**config.mk**
```make
export PLATFORM = ihp-sg13g2
export DESIGN_NAME = strtup_seq
export DESIGN_NICKNAME = d
export VERILOG_FILES = /design/src/rtl/strtup_seq.sv
export SDC_FILE = /design/constraint.sdc
export NUM_CORES = 1
export LEC_CHECK = 0
export ABC_CLOCK_PERIOD_IN_PS = 1500
export BUFFER_PORTS_ARGS = -buffer_cell sg13g2_buf_4
export CORE_UTILIZATION = 61
export DETAILED_ROUTE_END_ITERATION = 8
export GPL_TIMING_DRIVEN = 0
export PLACE_DENSITY = 0.81
export SKIP_CTS_REPAIR_TIMING = 1
export SLEW_MARGIN = 20
export SYNTH_ARGS = -nofsm -noshare
export SYNTH_HDL_FRONTEND = slang
export SYNTH_SLANG_ARGS = --single-unit
```
**constraint.sdc**
```tcl
create_clock -name clk_i -period 1.5 [get_ports clk_i]
set_input_delay 0.3 -clock clk_i [delete_from_list [all_inputs] [get_ports clk_i]]
set_output_delay 0.3 -clock clk_i [all_outputs]
set_load 0.1 [all_outputs]
```
**src/rtl/strtup_seq.sv**
```systemverilog
// Startup sequencer for the STRTUP primitive: qualifies PLL lock, then releases GSRN, IOEN
// and DONE in order while generating the divided UCLK. All outputs come straight from flops.
module strtup_seq #(
    parameter int unsigned LOCK_CYCLES = 16,
    parameter int unsigned GSR_DELAY   = 8,
    parameter int unsigned IO_DELAY    = 8,
    parameter int unsigned UCLK_DIV    = 2,
    parameter bit          RELOCK      = 1'b1
) (
    input  logic       clk_i,
    input  logic       rst_ni,
    input  logic       lock_i,
    input  logic       start_i,
    output logic       uclk_o,
    output logic       gsrn_o,
    output logic       ioen_o,
    output logic       done_o,
    output logic [2:0] state_o
);

    typedef enum logic [2:0] {
        StIdle     = 3'd0,
        StWaitLock = 3'd1,
        StGsrWait  = 3'd2,
        StIoWait   = 3'd3,
        StDone     = 3'd4
    } state_e;

    localparam logic [15:0] LockLast = 16'(LOCK_CYCLES - 1);
    localparam logic [15:0] GsrLast  = 16'(GSR_DELAY - 1);
    localparam logic [15:0] IoLast   = 16'(IO_DELAY - 1);
    localparam logic [7:0]  DivLast  = 8'(UCLK_DIV - 1);

    // Raw bits rather than the enum type so codes 5-7 stay representable and recoverable.
    logic [2:0]  state_q;
    logic [15:0] lock_cnt_q;
    logic [15:0] dly_cnt_q;
    logic [7:0]  div_q;
    logic        uclk_q;
    logic        gsrn_q;
    logic        ioen_q;
    logic        done_q;

    logic [15:0] lock_cnt_d;
    logic [15:0] dly_cnt_d;
    logic        div_run;

    always_comb begin
        lock_cnt_d = (lock_cnt_q == 16'hFFFF) ? lock_cnt_q : lock_cnt_q + 16'd1;
        dly_cnt_d  = (dly_cnt_q == 16'hFFFF) ? dly_cnt_q : dly_cnt_q + 16'd1;
        div_run    = (state_q == StWaitLock) || (state_q == StGsrWait) ||
                     (state_q == StIoWait) || (state_q == StDone);
    end

    always_ff @(posedge clk_i or negedge rst_ni) begin
        if (!rst_ni) begin
            state_q    <= StIdle;
            lock_cnt_q <= '0;
            dly_cnt_q  <= '0;
            div_q      <= '0;
            uclk_q     <= 1'b0;
            gsrn_q     <= 1'b0;
            ioen_q     <= 1'b0;
            done_q     <= 1'b0;
        end else begin
            if (div_run) begin
                if (div_q == DivLast) begin
                    div_q  <= '0;
                    uclk_q <= ~uclk_q;
                end else begin
                    div_q <= div_q + 8'd1;
                end
            end

            case (state_q)
                StIdle: begin
                    if (start_i) begin
                        state_q    <= StWaitLock;
                        lock_cnt_q <= '0;
                    end
                end
                StWaitLock: begin
                    if (!lock_i) begin
                        lock_cnt_q <= '0;
                    end else if (lock_cnt_q == LockLast) begin
                        state_q   <= StGsrWait;
                        dly_cnt_q <= '0;
                    end else begin
                        lock_cnt_q <= lock_cnt_d;
                    end
                end
                StGsrWait: begin
                    if (!lock_i) begin
                        state_q    <= StWaitLock;
                        lock_cnt_q <= '0;
                    end else if (dly_cnt_q == GsrLast) begin
                        state_q   <= StIoWait;
                        gsrn_q    <= 1'b1;
                        dly_cnt_q <= '0;
                    end else begin
                        dly_cnt_q <= dly_cnt_d;
                    end
                end
                StIoWait: begin
                    if (!lock_i) begin
                        state_q    <= StWaitLock;
                        lock_cnt_q <= '0;
                        gsrn_q     <= 1'b0;
                    end else if (dly_cnt_q == IoLast) begin
                        state_q   <= StDone;
                        ioen_q    <= 1'b1;
                        done_q    <= 1'b1;
                        dly_cnt_q <= '0;
                    end else begin
                        dly_cnt_q <= dly_cnt_d;
                    end
                end
                StDone: begin
                    if (RELOCK && !lock_i) begin
                        state_q    <= StWaitLock;
                        lock_cnt_q <= '0;
                        gsrn_q     <= 1'b0;
                        ioen_q     <= 1'b0;
                        done_q     <= 1'b0;
                    end
                end
                default: begin
                    state_q    <= StIdle;
                    lock_cnt_q <= '0;
                    dly_cnt_q  <= '0;
                    div_q      <= '0;
                    uclk_q     <= 1'b0;
                    gsrn_q     <= 1'b0;
                    ioen_q     <= 1'b0;
                    done_q     <= 1'b0;
                end
            endcase
        end
    end

    assign uclk_o  = uclk_q;
    assign gsrn_o  = gsrn_q;
    assign ioen_o  = ioen_q;
    assign done_o  = done_q;
    assign state_o = state_q;

endmodule
```
Word level (Yosys, flattened, before mapping)
Cells that the tools add are included.
{"block": "word_totals", "regBits": 46, "inputBits": 4, "out_inout_bits": 7, "wordCells": 90}
{"block": "op_classes", "add_sub_neg": 3, "eq_ne": 27, "muxes": 32, "bitwise": 4, "n_reduce_logical": 17}
{"op": "2-to-1 mux 16 bit", "n": 10}
{"op": "case mux 16 bit (3 select lines)", "n": 2}
{"op": "adder 16 x 1 -> 16 bit (second input constant)", "n": 2}
{"op": "== test 16 bit (second input constant)", "n": 2}
{"op": "2-to-1 mux 3 bit", "n": 8}
{"op": "2-to-1 mux 8 bit", "n": 3}
{"op": "== test 16 x 3 -> 1 bit (second input constant)", "n": 1}
{"op": "== test 16 x 4 -> 1 bit (second input constant)", "n": 1}
{"op": "case mux 3 bit (5 select lines)", "n": 1}
{"op": "inequality test 2 bit (second input constant)", "n": 7}
{"op": "inequality test 2 x 1 -> 1 bit (second input constant)", "n": 6}
{"op": "AND reduction 4 bit", "n": 3}
{"op": "inequality test 3 x 2 -> 1 bit (second input constant)", "n": 3}
{"op": "adder 8 x 1 -> 8 bit (second input constant)", "n": 1}
{"op": "== test 8 x 1 -> 1 bit (second input constant)", "n": 1}
{"op": "OR reduction 2 bit", "n": 4}
{"op": "== test 3 x 2 -> 1 bit (second input constant)", "n": 2}
{"op": "2-to-1 mux 1 bit", "n": 6}
{"op": "inequality test 3 bit (second input constant)", "n": 2}
{"op": "case mux 1 bit (3 select lines)", "n": 2}
{"op": "AND reduction 6 bit", "n": 1}
{"op": "OR reduction 3 bit", "n": 2}
{"op": "AND reduction 5 bit", "n": 1}
{"op": "OR reduction 5 bit", "n": 1}
{"op": "6 further kinds", "n": 11}

Depth between registers and ports, before layout
Gate-level depths: netlist of run 1.
{"block": "logic_depth", "ltp_word": 6, "ltp_mapped": 7, "mapped_depth_nobuf": 5}

Worst setup path after synthesis of run 1
Ideal clock, no wire load.
{"block": "synth_path", "kind": "register to register", "start": "register state_q[1] (netlist: state_o[1])", "end": "register lock_cnt_q[1]", "setup_ns": 0.138, "arrival_time_ns": 1.295, "slack_ns": 0.066, "path_stages_with_launch": 8, "synth_period_minus_slack_ns": 1.434, "path_cell_list": "dfrbpq_1 -> buf_8 -> nor2b_2 -> nand2_1 -> and3_1 -> buf_2 -> buf_4 -> a221oi_1"}
{"block": "synth_between", "elab_chain_cells": 4, "word_cells_on_any_way": 12, "cone_classes": "eq/ne (8); mux (1); reduce/logical (3)"}
{"element": "from (decl)", "line_no": "35", "rtl": "logic [2:0] state_q;"}
{"element": "from (signal assigned)", "line_no": "57", "rtl": "state_q <= StIdle;"}
{"element": "from (signal assigned)", "line_no": "78", "rtl": "state_q <= StWaitLock;"}
{"element": "from (signal assigned)", "line_no": "86", "rtl": "state_q <= StGsrWait;"}
{"element": "== test 3 x 2 -> 1 bit or == test 3 bit (tied branches)", "line_no": "75", "rtl": "case (state_q)"}
{"element": "OR reduction 3 bit (no line)"}
{"element": "inequality test 2 bit (no line)"}
{"element": "AND reduction 4 bit (no line)"}
{"element": "to (signal assigned)", "line_no": "89", "rtl": "lock_cnt_q <= lock_cnt_d;"}
{"element": "to (decl)", "line_no": "36", "rtl": "logic [15:0] lock_cnt_q;"}
Several ways; a longest one is shown, not always the timed one.
A chain may end at the register's enable or synchronous reset.

Worst setup path in the final report of run 1
{"block": "layout_path", "start": "register state_q[2] (netlist: state_o[2])", "end": "register lock_cnt_q[8]"}
Same word-level chain as after synthesis.

==> results of run 1 <==
==> metal layers <==
metal	track usage	wire length (um)	part of all wire	vias up
Metal5	0	7	0.00081	-
Metal1	-	-	-	1300
Metal2	0.197	4240	0.49	1153
Metal4	0	296	0.034	2
Metal3	0.130	4060	0.47	74
==> tightest hold or removal path, stage by stage, from the launching register on <==
cell and delay (ns):
sg13g2_dfrbpq_1 0.20, sg13g2_inv_1 0.04, sg13g2_a22oi_1 0.04
==> registers in the layout (all words and copies together), names as in the netlist <==
signal      flops
state_o         3
done_o          1
lock_cnt_q     16
div_q           8
uclk_o          1
dly_cnt_q      16
gsrn_o          1
==> stage by stage <==
stage	cell area, sq um	utilization
6_report	5460	0.703
5_1_grt	5460	0.703
4_1_cts	5340	0.688
3_5_place_dp	5200	0.670
3_3_place_gp	5060	0.652
2_1_floorplan	4920	-
==> worst paths after layout <==
kind	from	to	slack (ns)	cells past startpoint
max	state_o[2]$_DFFE_PN0P_	lock_cnt_q[8]$_DFFE_PN0P_	0.07	9
min	lock_cnt_q[13]$_DFFE_PN0P_	lock_cnt_q[13]$_DFFE_PN0P_	0.31	2
max reg2reg	state_o[2]$_DFFE_PN0P_	lock_cnt_q[8]$_DFFE_PN0P_	0.07	9
min reg2reg	lock_cnt_q[13]$_DFFE_PN0P_	lock_cnt_q[13]$_DFFE_PN0P_	0.31	2
max in group asynchronous	rst_ni	div_q[2]$_DFFE_PN0P_	0.56	4
min in group asynchronous	rst_ni	lock_cnt_q[5]$_DFFE_PN0P_	0.40	2
==> cells by family (layout without fill, tap and decap cells) <==
logic type                after synthesis  after routing  synth area share
AOI/OAI and AO/OA                      84             84             0.172
xor gates and xnor gates                7              7            0.0207
buffers and inverters                  33             83            0.0587
DFF                                    46             46             0.458
and+or+nand+nor                       150            150             0.290
==> final cells by class <==
type / instances / area, sq um
clock buffer: 9 / 131
buffer: 15 / 191
fill: 370 / 2300
clock inverter: 2 / 10.9
sequential: 46 / 2250
timing repair buffer: 39 / 377
inverter: 18 / 99.8
multi-input combinational: 241 / 2400
==> cells in the final DEF (no fill, tap or decap), drive strengths merged, types with 10 or more instances in the layout <==
master  netlist  layout
dfrbpq       46      46
nor2         25      25
buf          15      63
nor4         10      10
nand2        23      23
o21ai        32      32
and2         16      16
nor3         12      12
a21oi        30      30
nand4        18      18
nand3        20      20
inv          18      20
==> power by group <==
part | switching, mW | internal [mW]
logic | 0.201 | 0.128
clock network | 0.260 | 0.224
registers | 0.0889 | 1.82
total | 0.550 | 2.17
==> results by group, run 1 <==
Outcome
  – Outcome: completed

Synthesis
  – Mean post-synth cell area: around 15 sq um
  – Synthesized area: slightly below 0.005 sq mm
  – Post-synthesis cell count: 320
  – Synthesis-stage register bit count: 46
  – Cell types with the largest area share after synthesis: sg13g2_dfrbpq_1 (46%), sg13g2_o21ai_1 (5.9%), sg13g2_a21oi_1 (5.4%), sg13g2_nand4_1 (4.0%), sg13g2_nand3_1 (3.7%)
  – Ranking of synthesized cells by instance count: sg13g2_dfrbpq_1 (46), sg13g2_o21ai_1 (32), sg13g2_a21oi_1 (29)
  – Register area share after synthesis: 0.458
  – Largest area contributor in the netlist: sg13g2_dfrbpq_1
  – Number of distinct library cells after synthesis: 33
  – Synth top area share: 0.458
  – Count of warnings emitted by yosys: 1
  – Synth Net Count: approximately 320
  – Most frequent cell after synthesis: sg13g2_dfrbpq_1
  – Most frequently used flop master after synthesis: sg13g2_dfrbpq_1

Global route
  – Total track usage: 0.0796
  – Antenna violations before repair: 0
  – Total global routing overflow: 0
  – Via count of the first global-routing pass: around 2,500
  – First-pass GRT wire length: approximately 14 mm
  – Maximum number of pins on one net before global-route repair: 9

STA
  – Worst Max-Slew Pin Slew: 0.306 ns
  – Final period utilization: 0.953
  – Headroom to the max-slew limit: 0.878
  – Pins over their fanout limit: 0
  – Final critical-path setup slack: between 0.07 and 0.08 ns
  – Worst Skew: 0.00411 ns
  – Hold violation total from the final report: 0
  – Shortest clock period the worst path allows after layout: roughly 1.4 ns
  – Max-slew violations: 0
  – Highest achievable clock rate: between 0.6 and 0.7 GHz
  – Hold slack: between 0.3 and 0.4 ns
  – Total Negative Setup Slacks: 0 ns
  – Setup-failing EPs final: 0

Setup path
  – Cell family with most CP delay: buffers and inverters
  – Crit path top cell by count: sg13g2_buf_2
  – Sum of buffers and inverters on the critical path: 5
  – Crit path required time: about 1.6 ns
  – Data arrival, critical path: between 1.5 and 2 ns
  – Crit Path Max Fanout: 8
  – Critical Setup Path Class: reg -> reg
  – Cells along the critical path: buf_8, buf_2, nor3_2, nand2b_1, and3_1, buf_2, buf_4, buf_2, a221oi_1
  – Slowest cell delay on critical path: roughly 0.2 ns
  – Critical-path top delay cell: sg13g2_dfrbpq_1
  – CP Launch Type: register
  – Kind of end point of the critical path: register

Final layout
  – Layout area overhead: 11.0%
  – Layout Nets: between 300 and 400
  – Fraction of layout instances using a drive strength above 1: 0.122
  – Antenna diode count: 0
  – Filler-free cell count of the finished design: 370

Power
  – Maximum VDD drop: 3.71 mV
  – Ratio of total power to cell area: roughly 500 mW/mm^2
  – Overall power: ~2.7 mW
  – Leakage Power: around 170 nW

Detailed routing
  – Total via count after detailed routing: roughly 2,500
  – Total wire length: about 8.6 mm
  – Wire length per cell after detailed routing: 23.3 um
  – Via-per-instance ratio: between 6 and 7
  – Initial DRT Pass Iterations: 4
  – Detail Route Antenna Nets: 0
  – Drt drc: 0
  – Detailed router's first-iteration violation count: around 120

Clock network
  – Clock-pin slew of the registers on the worst-case setup and hold paths: approximately 0.04 ns
  – Buffers from clock root to sink, at most: 2
  – CTS buffer count: 9
  – H-Tree Level Count: 3
  – Worst skew pair latency: 0.23 ns
  – Clock Sink Count: 46
  – Root Buffer Master: sg13g2_buf_4
  – TritonCTS clock tree: built

Placement
  – Final weighted congestion in routability-driven placement: approximately 0.46
  – Post-DP HPWL: around 6.5 mm
  – Post-placement setup slack: -0.105 ns
  – Number of I/O port buffers: 10
  – Placed instance count: about 350

Floorplanning
  – Well Taps: 0
  – Starting utilization of the core area: 0.633
  – Die W: approximately 120 um
  – Area of the placeable core: 0.00776 sq mm
  – Vert. Die Dim: 125 um
  – Area of the die: approximately 0.016 sq mm
  – FP Rows: 23
  – Num ports: 11

Run
  – Max-cap violations: 0

Worst hold path
  – Hold WC Path Type: reg -> reg
No activity file was read; power rests on OpenSTA's default activity.
==> run 2, diff against run 1 <==
--- a/config.mk
+++ b/config.mk
@@ -7,10 +7,11 @@
 export LEC_CHECK = 0
 export ABC_CLOCK_PERIOD_IN_PS = 1500
 export BUFFER_PORTS_ARGS = -buffer_cell sg13g2_buf_4
-export CORE_UTILIZATION = 61
+export CORE_UTILIZATION = 63
+export CTS_BUF_LIST = sg13g2_buf_8
 export DETAILED_ROUTE_END_ITERATION = 8
 export GPL_TIMING_DRIVEN = 0
-export PLACE_DENSITY = 0.81
+export PLACE_DENSITY = 0.84
 export SKIP_CTS_REPAIR_TIMING = 1
 export SLEW_MARGIN = 20
 export SYNTH_ARGS = -nofsm -noshare
==> results by group, run 2 (synthesis gave the netlist of run 1 again) <==
STA
  – Max-slew violations: 0
  – Worst Max-Slew Pin Slew: 0.288 ns
  – Setup-failing EPs final: 0
  – Worst Skew: approximately 0.0042 ns
  – Headroom to the max-slew limit: 0.885
  – Hold violation total from the final report: 0
  – Shortest clock period the worst path allows after layout: around 1.4 ns
  – Highest achievable clock rate: approximately 0.7 GHz
  – Pins over their fanout limit: 0
  – Final period utilization: 0.944

Floorplanning
  – Area of the die: around 0.015 sq mm
  – Area of the placeable core: between 0.007 and 0.008 sq mm
  – Well Taps: 0
  – Vert. Die Dim: between 100 and 150 um
  – Die W: ~120 um
  – Num ports: 11
  – Starting utilization of the core area: 0.673
  – FP Rows: 22

Detailed routing
  – Drt drc: 0
  – Wire length per cell after detailed routing: 23.8 um
  – Via-per-instance ratio: 6.81
  – Initial DRT Pass Iterations: 4
  – Total via count after detailed routing: roughly 2,500
  – Detailed router's first-iteration violation count: around 140
  – Total wire length: slightly below 9 mm
  – Detail Route Antenna Nets: 0

Clock network
  – CTS buffer count: 9
  – H-Tree Level Count: 3
  – Worst skew pair latency: roughly 0.17 ns
  – Root Buffer Master: sg13g2_buf_8
  – Clock Sink Count: 46
  – Clock-pin slew of the registers on the worst-case setup and hold paths: about 0.03 ns
  – Buffers from clock root to sink, at most: 2
  – TritonCTS clock tree: built

Setup path
  – Sum of buffers and inverters on the critical path: 3
  – Source of the worst register-to-register timing path: dly_cnt_q[3]$_DFFE_PN0P_
  – Cell family with most CP delay: simple AND/OR/NAND/NOR gates
  – Cells along the critical path: nand4_1, buf_2, or4_1, buf_4, buf_1, nand4_1, a21oi_1, o21ai_1
  – Crit path required time: 1.53 ns
  – Worst Reg2Reg Path Length in Cells: 8
  – Kind of end point of the critical path: register
  – Worst reg2reg endpoint: dly_cnt_q[3]$_DFFE_PN0P_
  – Crit path top cell by count: sg13g2_nand4_1
  – CP Launch Type: register
  – Data arrival, critical path: 1.45 ns
  – Slowest cell delay on critical path: approximately 0.22 ns
  – Critical Setup Path Class: reg -> reg
  – Critical-path top delay cell: sg13g2_dfrbpq_1
  – Crit path depth: 8
  – Setup slack of the most critical reg-to-reg path: about 0.083 ns
  – Crit Path Max Fanout: 8

Final layout
  – Largest registers in the final layout: dly_cnt_q: 16 flops, lock_cnt_q: 16 flops, div_q: 8 flops
  – Most frequent cells in the layout: sg13g2_dfrbpq_1 (46), sg13g2_o21ai_1 (32), sg13g2_a21oi_1 (29), sg13g2_buf_1 (28), sg13g2_nor2_1 (23)
  – Most common library cell in the layout ignoring fill and taps: sg13g2_dfrbpq_1
  – Sequential cell area in the final layout: 0.00225 sq mm
  – FILL cells: approximately 310
  – Layout Nets: ~370
  – Finished Cell Area: between 0.005 and 0.006 sq mm
  – Fraction of layout instances using a drive strength above 1: 0.127
  – Filler-free cell count of the finished design: 370
  – Antenna diode count: 0
  – Layout area overhead: 12.7%
  – Combined area of the multi-input logic cells: between 0.002 and 0.0025 sq mm

Worst hold path
  – Worst hold path depth: 2
  – Hold path start: gsrn_o$_DFFE_PN0P_
  – Hold WC Path Type: reg -> reg
  – Capture endpoint of the worst hold path: gsrn_o$_DFFE_PN0P_

Outcome
  – Outcome: completed

Power
  – Leakage Power: about 140 nW
  – Overall power: around 3.0 mW
  – Maximum VDD drop: 4.63 mV
  – Ratio of total power to cell area: between 500 and 600 mW/mm^2

Run
  – Max-cap violations: 0

Placement
  – Post-DP HPWL: ~6.4 mm
  – Number of I/O port buffers: 10
  – Final weighted congestion in routability-driven placement: 0.464
  – Placed instance count: 349
  – Post-DP Area: 0.00520 sq mm

Global route
  – First-pass GRT wire length: between 10 and 15 mm
  – Total track usage: 0.0802
  – Total global routing overflow: 0
  – Via count of the first global-routing pass: 2,447
  – Antenna violations before repair: 0
  – Maximum number of pins on one net before global-route repair: 9
-- run 2: cell count changes in the layout (fill, tap and decap cells not counted) --
cell and change:
sg13g2_buf_4 -11, sg13g2_buf_8 +9, sg13g2_buf_1 -1, sg13g2_nor3_1 -1
sg13g2_nor3_2 +1, sg13g2_buf_2 +3
-- run 2: power breakdown --
part,total [mW],switching [mW],internal [mW]
registers,1.92,0.0883,1.83
logic,0.331,0.202,0.129
clock network,0.741,0.296,0.445
total,2.99,0.587,2.40
-- run 2: worst reg2reg max path: stages, from the launching register on --
cell and delay [ns]:
sg13g2_dfrbpq_1 0.22, sg13g2_nand4_1 0.19, sg13g2_buf_2 0.14, sg13g2_or4_1 0.21, sg13g2_buf_4 0.08, sg13g2_buf_1 0.13, sg13g2_nand4_1 0.08, sg13g2_a21oi_1 0.10
sg13g2_o21ai_1 0.13
-- run 2: cell type report --
type                            instances  area share
Multi-Input combinational cell        241       0.434
Clock buffer                            9      0.0383
Clock inverter                          2     0.00197
Sequential cell                        46       0.407
Inverter                               18      0.0180
Timing Repair Buffer                   40      0.0678
Buffer                                 14      0.0331
-- run 2: routing by layer --
metal | track usage | share of wire | wire [um]
Metal2 | 0.197 | 0.48 | 4260
Metal3 | 0.132 | 0.47 | 4100
Metal4 | 0 | 0.049 | 429
Metal5 | 0 | 0.0023 | 20
-- run 2: how the worst max path moves through the flow --
stage | start | end | slack, ns
finish | dly_cnt_q[3]$_DFFE_PN0P_ | dly_cnt_q[3]$_DFFE_PN0P_ | 0.08
detailed placement | state_o[1]$_DFFE_PN0P_ | lock_cnt_q[8]$_DFFE_PN0P_ | -0.14
global route | state_o[1]$_DFFE_PN0P_ | lock_cnt_q[7]$_DFFE_PN0P_ | -0.002
floorplan | state_o[1]$_DFFE_PN0P_ | lock_cnt_q[1]$_DFFE_PN0P_ | 0.07
global placement | lock_i | lock_cnt_q[7]$_DFFE_PN0P_ | 0.15
CTS | state_o[1]$_DFFE_PN0P_ | lock_cnt_q[1]$_DFFE_PN0P_ | -0.17
-- run 2: stage by stage --
stage,hold slack [ns],util,worst slack [ns],TNS [ns]
5_1_grt,0.331,0.758,-0.00172,-0.00172
6_report,0.308,0.758,0.0834,0
2_1_floorplan,0.274,-,0.0663,0
3_3_place_gp,0.291,0.693,0.154,0
4_1_cts,0.305,0.742,-0.167,-0.845
3_5_place_dp,0.295,0.712,-0.138,-0.654
